This design was run with a modified .lib file in place of the original IHP SG13G2 PDK's. Gate delays, capacitances and power were changed (see the excerpt below), so these are not the results of the original IHP SG13G2. The PDK's .lef, .gds and wire RC files are unchanged.

File: src/rtl/status_uart_reporter.sv
// Periodic / on-request status reporter: sends "S<hi><lo>\r\n" as 8N1 UART.
// Ports: int_clock, int_reset(async low), status, report_request -> txd, busy, frames_sent.
module status_uart_reporter #(
  parameter int baud_divide   = 723,
  parameter int report_period = 83000000
) (
  input  logic       int_clock,
  input  logic       int_reset,
  input  logic [7:0] status,
  input  logic       report_request,
  output logic       txd,
  output logic       busy,
  output logic [7:0] frames_sent
);

  typedef enum logic [1:0] {
    IDLE,
    START,
    DATA,
    STOP
  } state_t;

  localparam logic [15:0] BIT_LAST = 16'(baud_divide - 1);
  localparam logic [31:0] PER_LAST = 32'(report_period - 1);
  localparam bit          PER_EN   = (report_period != 0);

  state_t      state, state_n;
  logic        pending, pending_n;
  logic [31:0] period_cnt, period_cnt_n;
  logic [15:0] bit_timer, bit_timer_n;
  logic [2:0]  bit_idx, bit_idx_n;
  logic [2:0]  byte_idx, byte_idx_n;
  logic [7:0]  status_q, status_q_n;
  logic        txd_n, busy_n;
  logic [7:0]  frames_n;
  logic [7:0]  cur_byte;
  logic [2:0]  nxt_bit;
  logic        period_hit;
  logic        bit_done;

  function automatic logic [7:0] hex_char(input logic [3:0] n);
    if (n < 4'd10) return 8'h30 + 8'(n);
    return 8'h37 + 8'(n);
  endfunction

  always_comb begin
    cur_byte = 8'h0A;
    unique case (byte_idx)
      3'd0:    cur_byte = 8'h53;
      3'd1:    cur_byte = hex_char(status_q[7:4]);
      3'd2:    cur_byte = hex_char(status_q[3:0]);
      3'd3:    cur_byte = 8'h0D;
      default: cur_byte = 8'h0A;
    endcase
  end

  assign nxt_bit  = bit_idx + 3'd1;
  assign bit_done = (bit_timer == BIT_LAST);

  always_comb begin
    state_n      = state;
    pending_n    = pending;
    period_cnt_n = period_cnt;
    bit_timer_n  = bit_timer;
    bit_idx_n    = bit_idx;
    byte_idx_n   = byte_idx;
    status_q_n   = status_q;
    txd_n        = txd;
    busy_n       = busy;
    frames_n     = frames_sent;
    period_hit   = 1'b0;

    // period counter free-runs regardless of frame state
    if (PER_EN) begin
      if (period_cnt == PER_LAST) begin
        period_cnt_n = '0;
        period_hit   = 1'b1;
      end else begin
        period_cnt_n = period_cnt + 32'd1;
      end
    end

    pending_n = pending | report_request | period_hit;

    unique case (state)
      IDLE: begin
        if (pending) begin
          status_q_n  = status;
          pending_n   = 1'b0;
          byte_idx_n  = '0;
          bit_timer_n = '0;
          state_n     = START;
          txd_n       = 1'b0;
          busy_n      = 1'b1;
        end
      end
      START: begin
        if (bit_done) begin
          bit_timer_n = '0;
          bit_idx_n   = '0;
          state_n     = DATA;
          txd_n       = cur_byte[0];
        end else begin
          bit_timer_n = bit_timer + 16'd1;
        end
      end
      DATA: begin
        if (bit_done) begin
          bit_timer_n = '0;
          if (bit_idx == 3'd7) begin
            state_n = STOP;
            txd_n   = 1'b1;
          end else begin
            bit_idx_n = nxt_bit;
            txd_n     = cur_byte[nxt_bit];
          end
        end else begin
          bit_timer_n = bit_timer + 16'd1;
        end
      end
      STOP: begin
        if (bit_done) begin
          bit_timer_n = '0;
          if (byte_idx != 3'd4) begin
            byte_idx_n = byte_idx + 3'd1;
            state_n    = START;
            txd_n      = 1'b0;
          end else begin
            frames_n = frames_sent + 8'd1;
            // a trigger already pending chains the next frame with no gap
            if (pending) begin
              status_q_n = status;
              pending_n  = 1'b0;
              byte_idx_n = '0;
              state_n    = START;
              txd_n      = 1'b0;
            end else begin
              state_n = IDLE;
              txd_n   = 1'b1;
              busy_n  = 1'b0;
            end
          end
        end else begin
          bit_timer_n = bit_timer + 16'd1;
        end
      end
      default: begin
        state_n = IDLE;
        txd_n   = 1'b1;
        busy_n  = 1'b0;
      end
    endcase
  end

  always_ff @(posedge int_clock or negedge int_reset) begin
    if (!int_reset) begin
      state       <= IDLE;
      pending     <= 1'b0;
      period_cnt  <= '0;
      bit_timer   <= '0;
      bit_idx     <= '0;
      byte_idx    <= '0;
      status_q    <= '0;
      txd         <= 1'b1;
      busy        <= 1'b0;
      frames_sent <= '0;
    end else begin
      state       <= state_n;
      pending     <= pending_n;
      period_cnt  <= period_cnt_n;
      bit_timer   <= bit_timer_n;
      bit_idx     <= bit_idx_n;
      byte_idx    <= byte_idx_n;
      status_q    <= status_q_n;
      txd         <= txd_n;
      busy        <= busy_n;
      frames_sent <= frames_n;
    end
  end

endmodule

File: config.mk
export PLATFORM = ihp-sg13g2
export DESIGN_NAME = status_uart_reporter
export DESIGN_NICKNAME = d
export VERILOG_FILES = /design/src/rtl/status_uart_reporter.sv
export SDC_FILE = /design/constraint.sdc
export NUM_CORES = 1
export LEC_CHECK = 0
export BUFFER_PORTS_ARGS = -buffer_cell sg13g2_buf_2
export CAP_MARGIN = 25
export CORE_UTILIZATION = 35
export CTS_CLUSTER_DIAMETER = 30
export CTS_CLUSTER_SIZE = 7
export DETAILED_ROUTE_END_ITERATION = 10
export GPL_ROUTABILITY_DRIVEN = 0
export LIB_FILES = /design/modified/sg13g2_stdcell_typ_1p20V_25C.lib
export PLACE_DENSITY = 0.5
export SLEW_MARGIN = 25
export SYNTH_ARGS = -nofsm -noshare
export SYNTH_HDL_FRONTEND = slang
export SYNTH_SLANG_ARGS = --single-unit
File: constraint.sdc
create_clock -name int_clock -period 2.5 [get_ports int_clock]
set_input_delay 0.25 -clock int_clock [delete_from_list [all_inputs] [get_ports int_clock]]
set_output_delay 0.25 -clock int_clock [all_outputs]
set_load 0.05 [all_outputs]
File: ihp-sg13g2_excerpts/config.mk
# Excerpt of ihp-sg13g2/config.mk
# A value set with ?= is a default, which the design's own settings replace.
export DONT_USE_CELLS += \
sg13g2_lgcp_1 \
sg13g2_sighold \
sg13g2_slgcp_1 \
sg13g2_dfrbp_2
export IO_PLACER_V ?= Metal2
export IO_PLACER_H ?= Metal3
export MIN_ROUTING_LAYER    ?= Metal2
export MAX_ROUTING_LAYER    ?= Metal5
File: ihp-sg13g2_excerpts/tech.lef
# Excerpt of ihp-sg13g2/lef/sg13g2_tech.lef
LAYER Metal2
  TYPE ROUTING ;
  DIRECTION VERTICAL ;
  PITCH 0.48 ;
  WIDTH 0.20 ;
END Metal2
LAYER Metal3
  TYPE ROUTING ;
  DIRECTION HORIZONTAL ;
  PITCH 0.42 ;
  WIDTH 0.20 ;
END Metal3
LAYER Metal4
  TYPE ROUTING ;
  DIRECTION VERTICAL ;
  PITCH 0.48 ;
  WIDTH 0.20 ;
END Metal4
LAYER Metal5
  TYPE ROUTING ;
  DIRECTION HORIZONTAL ;
  PITCH 0.42 ;
  WIDTH 0.20 ;
END Metal5
# Excerpt of ihp-sg13g2/lef/sg13g2_stdcell.lef
SITE CoreSite
  CLASS CORE ;
  SIZE 0.48 BY 3.78 ;
END CoreSite
File: ihp-sg13g2_excerpts/setRC.tcl
# Excerpt of ihp-sg13g2/setRC.tcl
# Resistance in kohm and capacitance in pF, per um of wire. Final timing uses extracted values instead.
set_layer_rc -layer Metal2 -resistance 2.53519E-03 -capacitance 1.69121E-04
set_layer_rc -layer Metal3 -resistance 1.54329E-03 -capacitance 1.82832E-04
set_layer_rc -layer Metal4 -resistance 6.31424E-04 -capacitance 1.66454E-04
set_layer_rc -layer Metal5 -resistance 6.84051E-04 -capacitance 8.57431E-05
set_wire_rc -signal -resistance 2.07259E-03 -capacitance 1.73072E-04
set_wire_rc -clock -resistance 2.48603E-03 -capacitance 1.44812E-04
File: ihp-sg13g2_excerpts/modified/cells.lib
/* modified .lib: these are not the original PDK's values */
/* An excerpt, not the whole library; the values are the modified ones that the flow read. It holds,
   for a selection of cell families, the type with the most instances after synthesis. Some cells of
   the worst setup path after synthesis are included. Delay tables are given for some arcs of that
   path, cut to the rows and columns near its slews and loads. Of an arc's conditions, only those
   that set its delay on the path are kept. Further tables are examples, with their first few index
   points only. Everything else is left out. */
/* /design/modified/sg13g2_stdcell_typ_1p20V_25C.lib (modified) */
library (sg13g2_stdcell_typ_1p20V_25C) {
  delay_model : table_lookup;
  capacitive_load_unit (1,pf);
  leakage_power_unit : "1pW";
  time_unit : "1ns";
  voltage_unit : "1V";
  nom_voltage : 1.2;
  power_lut_template (POWER_7x7ds1) {
    variable_1 : input_transition_time;
    variable_2 : total_output_net_capacitance;
  }
  lu_table_template (TIMING_DELAY_7x7ds1) {
    variable_1 : input_net_transition;
    variable_2 : total_output_net_capacitance;
  }
  power_lut_template (passive_POWER_7x1ds1) {
    variable_1 : input_transition_time;
  }
  cell (sg13g2_a21oi_1) {
    area : 9.072;
    cell_leakage_power : 172.86;
    pin (Y) {
      direction : "output";
      function : "!((A1*A2)+B1)";
      timing () {
        related_pin : "A1";
        timing_sense : negative_unate;
        timing_type : combinational;
        cell_rise (TIMING_DELAY_7x7ds1) {
          index_1 ("0.0186, 0.0966");
          index_2 ("0.001, 0.0234");
          values ( \
            "0.0698962, 0.266267", \
            "0.108245, 0.314631" \
          );
        }
      }
    }
    pin (A1) {
      direction : "input";
      capacitance : 0.00455102;
      rise_capacitance : 0.00450874;
      fall_capacitance : 0.0045933;
    }
    pin (A2) {
      direction : "input";
      capacitance : 0.00460473;
      rise_capacitance : 0.00467469;
      fall_capacitance : 0.00453477;
    }
    pin (B1) {
      direction : "input";
      capacitance : 0.00434622;
      rise_capacitance : 0.00445269;
      fall_capacitance : 0.00423976;
    }
  }
  cell (sg13g2_and4_1) {
    area : 14.5152;
    cell_leakage_power : 271.917;
    pin (X) {
      direction : "output";
      function : "(A*B*C*D)";
      timing () {
        related_pin : "D";
        timing_sense : positive_unate;
        timing_type : combinational;
        cell_rise (TIMING_DELAY_7x7ds1) {
          index_1 ("0.0186, 0.0966, 0.174");
          index_2 ("0.001, 0.0234");
          values ( \
            "0.192743, 0.307071", \
            "0.231314, 0.34617", \
            "0.259643, 0.375942" \
          );
        }
      }
    }
    pin (A) {
      direction : "input";
      capacitance : 0.00263044;
      rise_capacitance : 0.0026156;
      fall_capacitance : 0.00264529;
    }
    pin (B) {
      direction : "input";
      capacitance : 0.00277033;
      rise_capacitance : 0.00280859;
      fall_capacitance : 0.00273205;
    }
    pin (C) {
      direction : "input";
      capacitance : 0.00276522;
      rise_capacitance : 0.00281382;
      fall_capacitance : 0.00271663;
    }
    pin (D) {
      direction : "input";
      capacitance : 0.00277406;
      rise_capacitance : 0.00283313;
      fall_capacitance : 0.00271497;
    }
  }
  cell (sg13g2_buf_2) {
    area : 9.072;
    cell_leakage_power : 384.875;
    pin (X) {
      direction : "output";
      function : "A";
      timing () {
        related_pin : "A";
        timing_sense : positive_unate;
        timing_type : combinational;
        cell_rise (TIMING_DELAY_7x7ds1) {
          index_1 ("0.0186, 0.0966, 0.174");
          index_2 ("0.001, 0.0468, 0.078");
          values ( \
            "0.0835418, 0.188041, 0.253251", \
            "0.139328, 0.245437, 0.310576", \
            "0.175422, 0.283739, 0.348977" \
          );
        }
      }
    }
    pin (A) {
      direction : "input";
      capacitance : 0.00392889;
      rise_capacitance : 0.0039945;
      fall_capacitance : 0.00386328;
    }
  }
  cell (sg13g2_buf_8) {
    area : 23.5872;
    pin (X) {
      direction : "output";
      function : "A";
      timing () {
        related_pin : "A";
        timing_sense : positive_unate;
        timing_type : combinational;
        cell_rise (TIMING_DELAY_7x7ds1) {
          index_1 ("0.0186, 0.0966, 0.174");
          index_2 ("0.001, 0.1872");
          values ( \
            "0.0832469, 0.191779", \
            "0.139581, 0.249866", \
            "0.176231, 0.289441" \
          );
        }
      }
    }
    pin (A) {
      direction : "input";
      capacitance : 0.0128487;
      rise_capacitance : 0.0130633;
      fall_capacitance : 0.0126341;
    }
  }
  cell (sg13g2_dfrbpq_1) {
    area : 48.9888;
    cell_leakage_power : 964.875;
    pin (Q) {
      direction : "output";
      function : "IQ";
      timing () {
        related_pin : "CLK";
        timing_sense : non_unate;
        timing_type : rising_edge;
        cell_rise (TIMING_DELAY_7x7ds1) {
          index_1 ("0.0186, 0.0966");
          index_2 ("0.0234, 0.039");
          values ( \
            "0.21934, 0.262223", \
            "0.257105, 0.300103" \
          );
        }
      }
    }
    pin (CLK) {
      direction : "input";
      capacitance : 0.00368367;
      rise_capacitance : 0.00394924;
      fall_capacitance : 0.00337385;
      internal_power () {
        rise_power (passive_POWER_7x1ds1) {
          index_1 ("0.0186, 0.0966");
          values ( \
            "0.0164597, 0.0158841" \
          );
        }
      }
    }
    pin (D) {
      direction : "input";
      capacitance : 0.00188809;
      rise_capacitance : 0.00187467;
      fall_capacitance : 0.00190153;
    }
    pin (RESET_B) {
      direction : "input";
      capacitance : 0.00676526;
      rise_capacitance : 0.00677846;
      fall_capacitance : 0.00675425;
    }
    ff (IQ,IQN) {
      clear : "RESET_B'";
      clocked_on : "CLK";
      next_state : "D";
    }
  }
  cell (sg13g2_inv_1) {
    area : 5.4432;
    cell_leakage_power : 86.9444;
    pin (Y) {
      direction : "output";
      function : "!(A)";
      timing () {
        related_pin : "A";
        timing_sense : negative_unate;
        timing_type : combinational;
        cell_fall (TIMING_DELAY_7x7ds1) {
          index_1 ("0.0186, 0.0966, 0.174");
          index_2 ("0.001, 0.0234, 0.039");
          values ( \
            "0.0200826, 0.0728697, 0.107674", \
            "0.040081, 0.119028, 0.157037", \
            "0.0509109, 0.153414, 0.198134" \
          );
        }
      }
    }
    pin (A) {
      direction : "input";
      capacitance : 0.00306817;
      rise_capacitance : 0.00312354;
      fall_capacitance : 0.00301281;
    }
  }
  cell (sg13g2_mux2_1) {
    area : 18.144;
    cell_leakage_power : 490.215;
    pin (X) {
      direction : "output";
      function : "(!S*A0)+(S*A1)";
      timing () {
        related_pin : "S";
        timing_sense : negative_unate;
        timing_type : combinational;
        when : "(A0 * !A1)";
        cell_rise (TIMING_DELAY_7x7ds1) {
          index_1 ("0.0966, 0.174");
          index_2 ("0.001, 0.0234");
          values ( \
            "0.168215, 0.246576", \
            "0.191617, 0.269949" \
          );
        }
      }
    }
    pin (A0) {
      direction : "input";
      capacitance : 0.00422644;
      rise_capacitance : 0.00429098;
      fall_capacitance : 0.00416188;
    }
    pin (A1) {
      direction : "input";
      capacitance : 0.00438461;
      rise_capacitance : 0.00444889;
      fall_capacitance : 0.00432033;
    }
    pin (S) {
      direction : "input";
      capacitance : 0.00767647;
      rise_capacitance : 0.00774682;
      fall_capacitance : 0.00760613;
    }
  }
  cell (sg13g2_nand2_1) {
    area : 7.2576;
    cell_leakage_power : 177.928;
    pin (Y) {
      direction : "output";
      function : "!(A*B)";
    }
    pin (A) {
      direction : "input";
      capacitance : 0.00389601;
      rise_capacitance : 0.00395231;
      fall_capacitance : 0.0038397;
    }
    pin (B) {
      direction : "input";
      capacitance : 0.00402046;
      rise_capacitance : 0.00417964;
      fall_capacitance : 0.00386127;
    }
  }
  cell (sg13g2_nand3_1) {
    area : 9.072;
    pin (Y) {
      direction : "output";
      function : "!(A*B*C)";
      timing () {
        related_pin : "C";
        timing_sense : negative_unate;
        timing_type : combinational;
        cell_fall (TIMING_DELAY_7x7ds1) {
          index_1 ("0.0966, 0.174, 0.3294");
          index_2 ("0.001, 0.0234");
          values ( \
            "0.0969847, 0.261803", \
            "0.11687, 0.292714", \
            "0.144201, 0.345652" \
          );
        }
      }
    }
    pin (A) {
      direction : "input";
      capacitance : 0.00388769;
      rise_capacitance : 0.00393625;
      fall_capacitance : 0.00383913;
    }
    pin (B) {
      direction : "input";
      capacitance : 0.00406281;
      rise_capacitance : 0.00420513;
      fall_capacitance : 0.00392049;
    }
    pin (C) {
      direction : "input";
      capacitance : 0.00402188;
      rise_capacitance : 0.00418534;
      fall_capacitance : 0.00385842;
    }
  }
  cell (sg13g2_nor2_1) {
    area : 7.2576;
    cell_leakage_power : 142.628;
    pin (Y) {
      direction : "output";
      function : "!(A+B)";
      timing () {
        related_pin : "A";
        timing_sense : negative_unate;
        timing_type : combinational;
        cell_rise (TIMING_DELAY_7x7ds1) {
          index_1 ("0.0186, 0.0966");
          index_2 ("0.001, 0.0234");
          values ( \
            "0.049079, 0.202313", \
            "0.0767644, 0.238727" \
          );
        }
      }
    }
    pin (A) {
      direction : "input";
      capacitance : 0.0031319;
      rise_capacitance : 0.00310255;
      fall_capacitance : 0.00316126;
    }
    pin (B) {
      direction : "input";
      capacitance : 0.00300663;
      rise_capacitance : 0.00308255;
      fall_capacitance : 0.0029307;
    }
  }
  cell (sg13g2_o21ai_1) {
    area : 9.072;
    cell_leakage_power : 151.968;
    pin (Y) {
      direction : "output";
      function : "!((A1+A2)*B1)";
      timing () {
        related_pin : "A1";
        timing_sense : negative_unate;
        timing_type : combinational;
        cell_rise (TIMING_DELAY_7x7ds1) {
          index_1 ("0.0186, 0.0966");
          index_2 ("0.001, 0.0234, 0.039");
          values ( \
            "0.0541416, 0.181138, 0.268097", \
            "0.0772321, 0.207386, 0.294574" \
          );
        }
      }
      internal_power () {
        related_pin : "B1";
        rise_power (POWER_7x7ds1) {
          index_1 ("0.0186, 0.0966, 0.174");
          index_2 ("0.001, 0.0234");
          values ( \
            "0.00331419, 0.00431921", \
            "0.00301405, 0.00385732", \
            "0.00330422, 0.00357423" \
          );
        }
      }
    }
    pin (A1) {
      direction : "input";
      capacitance : 0.00337155;
      rise_capacitance : 0.00346418;
      fall_capacitance : 0.00327892;
    }
    pin (A2) {
      direction : "input";
      capacitance : 0.0033406;
      rise_capacitance : 0.00352754;
      fall_capacitance : 0.00315366;
    }
    pin (B1) {
      direction : "input";
      capacitance : 0.00320963;
      rise_capacitance : 0.00329962;
      fall_capacitance : 0.00311964;
    }
  }
  cell (sg13g2_or3_1) {
    area : 12.7008;
    cell_leakage_power : 259.696;
    pin (X) {
      direction : "output";
      function : "(A+B+C)";
      timing () {
        related_pin : "A";
        timing_sense : positive_unate;
        timing_type : combinational;
        cell_rise (TIMING_DELAY_7x7ds1) {
          index_1 ("0.0186, 0.0966");
          index_2 ("0.001, 0.0234, 0.039");
          values ( \
            "0.0787588, 0.16128, 0.214607", \
            "0.128639, 0.211642, 0.264919" \
          );
        }
      }
    }
    pin (A) {
      direction : "input";
      capacitance : 0.00370975;
      rise_capacitance : 0.00372488;
      fall_capacitance : 0.00369463;
    }
    pin (B) {
      direction : "input";
      capacitance : 0.00361451;
      rise_capacitance : 0.00366706;
      fall_capacitance : 0.00356196;
    }
    pin (C) {
      direction : "input";
      capacitance : 0.0034364;
      rise_capacitance : 0.00357413;
      fall_capacitance : 0.0032987;
    }
  }
  cell (sg13g2_xnor2_1) {
    area : 14.5152;
    cell_leakage_power : 264.883;
    pin (Y) {
      direction : "output";
      function : "!(A^B)";
      timing () {
        related_pin : "A";
        timing_sense : non_unate;
        timing_type : combinational;
        cell_rise (TIMING_DELAY_7x7ds1) {
          index_1 ("0.0186, 0.0966");
          index_2 ("0.001, 0.0234");
          values ( \
            "0.0614676, 0.210649", \
            "0.0925897, 0.246999" \
          );
        }
      }
      internal_power () {
        related_pin : "B";
        rise_power (POWER_7x7ds1) {
          index_1 ("0.0186, 0.0966");
          index_2 ("0.001, 0.0234, 0.039");
          values ( \
            "0.0117729, 0.011724, 0.0114569", \
            "0.0112739, 0.0115072, 0.0114505" \
          );
        }
      }
    }
    pin (A) {
      direction : "input";
      capacitance : 0.00573423;
      rise_capacitance : 0.00576808;
      fall_capacitance : 0.00570037;
    }
    pin (B) {
      direction : "input";
      capacitance : 0.00519008;
      rise_capacitance : 0.0052118;
      fall_capacitance : 0.00516835;
    }
  }
}
Results with the modified .lib:
# The excerpt's cells in the synthesized netlist
# synth_cell_usage
lib_cell,n,total_area_um2
dfrbpq_1,75,3674.2
nand2_1,39,283.0
o21ai_1,38,344.7
nand3_1,34,308.4
nor2_1,32,232.2
xnor2_1,30,435.5
a21oi_1,18,163.3
inv_1,17,92.5
mux2_1,11,199.6
buf_2,8,72.6
and4_1,7,101.6
or3_1,2,25.4
buf_8,1,23.6
types not in the excerpt (17),110,1257.2
all cells,422,7213.9

# Slew, load and delay along the worst setup path after synthesis
# No wires, ideal clock.
# synth_path_start
path_type,flip-flop to flip-flop
launch_clk_at_ns,0.0000
# synth_path_arcs
lib_cell,pins,edge_in_out,input_transition_ns,load_pF,cell_delay_ns
dfrbpq_1,CLK->Q,rise->rise,0.0000,0.0265,0.2187
and4_1,B->X,rise->rise,0.1142,0.0040,0.2396
buf_2,A->X,rise->rise,0.0609,0.0220,0.1620
and4_1,D->X,rise->rise,0.0848,0.0131,0.2873
buf_8,A->X,rise->rise,0.1074,0.0346,0.1646
and4_1,B->X,rise->rise,0.0513,0.0131,0.2551
nand3_1,C->Y,rise->fall,0.1074,0.0076,0.1488
mux2_1,S->X,fall->rise,0.1240,0.0031,0.1839
inv_1,A->Y,rise->fall,0.0389,0.0019,0.0277
# synth_capture
arrival_time_ns,1.6878
t_required_ns,2.3845
setup_slack_ns,0.6967

Results with the modified .lib:
==> metrics.txt <==
status=complete, but fails checks; failing checks=fanout limit; via count=3109; Inst Count DP=451; crit path launch=bit_timer[10]; Syn Inst Count=422; worst path required time=2950 ps; Final ANT Viol Nets=0; unrepaired setup endpoints after global routing=no; Register-to-Register Path Depth=7; arrival time worst endpoint=2650 ps; Die ar.=31900 um2; clk sinks=75; first-pass GRT wire length=20.1 mm; # Taps=0; CP cell instances=nor4_2, nand3_1, nor4_2, a21oi_1, nand2b_1, buf_1, mux2_1; Max Cap Violations=0; vias in the first global route=3368; clock root cell=buf_8; CTS Buffer Depth=2; CP Max Fanout=8; LEAKAGE=1560 nW; WP buf/inv=1; routed wl Metal3=5.85 mm; power per cell area=580 nW/um2; hold path start=report_request; post-route setup slack=305 ps; slew at the pin with the worst max-slew slack=661 ps; antenna diode count=0; Slew HR=0.736; I/O Pins=21; DR WL Metal4=60 um; area delta synth->final=15.9%; Nets=490; I/O Buffers=20; mean post-synth cell area=17.1 um2; setup tns final=0 ps; Tcrit/Tclk final=0.878; CP max-delay cell=buf_1; PnR Total Power=4.85 mW; DP Wirelength=8.87 mm; Metal2 wire length=6.15 mm; area of the core=20000 um2; clock skew=4.55 ps; Setup crit end kind=flip-flop; r2r setup slk=300 ps; Setup CP Type=reg2reg; final setup vio count=0; Final Util=0.418; Achievable Freq=456 MHz; drt via density=6.45; Multi-input gate area=3280 um2; CTS buffer count=17; DRT Pass-1 Iters=4; row cnt=37; worst vdd ir=0.00700 V; max-fanout violation count=1; CTS tree=done; postcts setup bufs=0; Slew Viols, Final=0; Worst Hold Path EP=pending; H-tree levels=4; Startpoint Class=flip-flop; worst reg2reg path startpoint=bit_timer[10]; most frequent cells in the layout=dfrbpq_1 (75), nand2_1 (39), o21ai_1 (38); Syn Nets=433; Synth cell types=30; Seq/Total Area, Yosys=0.509; share of cells above drive strength 1=0.110; Die Ht=179 um; initial antenna violation count=0; clk slew on worst S/H paths=60 ps; most used cell, CP=nor4_2; Setup WS pre-CTS=350 ps; fin cells=482; hold path depth=3; Die X-Extent=179 um; Cell Area, Synth=7210 um2; CP max stage delay=380 ps; final wirelength=12.1 mm; DR top layer=Metal4; largest net degree at the start of global routing=17; register area=3670 um2; total gr overflow=0; WL/cell=25.0 um; DR DRC count=0; initial core utilization=0.361; CP delay by family, top=simple AND/OR/NAND/NOR gates; HP Class=in2reg; r2r endpoint=status_q[0]; Synth Register Bits=75; most common cell after layout, fill and taps aside=dfrbpq_1; post-layout min period=2200 ps; yosys warns=1; clock insertion delay at the later pin of the skew report=570 ps; total track usage=0.0550; drt initial violations=154; final-layout fill cell count=1225; Final Hold Viols=0
kinds of logic (layout without fill, tap and decap cells):
kind of cell              count (synthesis)  in the layout  share of synthesized area
xor gates and xnor gates                 40             40                     0.0805
muxes                                    11             11                     0.0277
AOI/OAI and AO/OA                        72             72                     0.0988
buffers and inverters                    34             94                     0.0362
and+or+nand+nor                         190            190                      0.247
DFF                                      75             75                      0.509
Yosys cell counts, drive strengths merged:
master  number  area, um2
dfrbpq      75       3670
nor4        13        185
nor2b       10       90.7
a21oi       18        163
a22oi        4       43.4
xnor2       30        435
a221oi       5       72.6
o21ai       38        345
nand2       39        283
nor3        14        149
nand4       17        185
and4         7        102
or3          2       25.4
and2         7       63.5
nand2b       6       54.4
a21o         7       88.9
nand3b       2       25.4
mux2        11        200
inv         17       92.5
xor2        10        145
nand3       34        308
nor2        32        232
or2          2       18.1
buf         17        169
and3         5       63.5
report_power, final:
group | internal, mW | switching (mW) | total (mW)
Combinational | 0.223 | 0.185 | 0.408
Sequential | 2.65 | 0.114 | 2.76
Clock | 1.16 | 0.520 | 1.69
Total | 4.03 | 0.819 | 4.85
registers in the layout, indices dropped and copies added (netlist names):
register	count
period_cnt	32
bit_timer	16
frames_sent	8
status_q	8
bit_idx	3
byte_idx	3
state	2
busy	1
pending	1
txd	1
per-stage QoR:
step	area, um2	hold WS [ps]
5_1_grt	8360	34.2
3_3_place_gp	7420	286
4_1_cts	8360	30.6
3_5_place_dp	7420	289
6_report	8360	43.3
2_1_floorplan	7210	263
worst min-delay path, stage by stage:
cell and delay, ps:
buf_2 80, or3_1 100, and2_1 110
per-layer routing:
metal	track usage	up-vias
Metal5	0	-
Metal4	0.000142	0
Metal3	0.0958	15
Metal2	0.127	1433
Metal1	-	1661
worst max-delay path by stage:
| stage | endpoint | slack, ps | cells after the start |
|---|---|---|---|
| 2_1_floorplan | bit_timer[14] | 700 | 8 |
| 4_1_cts | status_q[0] | 320 | 7 |
| 5_1_grt | period_cnt[28] | 50 | 6 |
| 3_5_place_dp | period_cnt[28] | 350 | 6 |
| 6_report | status_q[0] | 300 | 7 |
| 3_3_place_gp | period_cnt[28] | 370 | 6 |
area by class of cell:
type | instances | share of cell area
Sequential cell | 75 | 0.439
Multi-Input combinational cell | 313 | 0.392
Clock buffer | 22 | 0.0950
Inverter | 17 | 0.0111
Timing Repair Buffer | 55 | 0.0627
repair_timing:
item	CTS	global route
gates resized for setup	0	0
hold endpoints to repair	11	0
hold buffers	9	0
(Power assumes the default switching activity.)
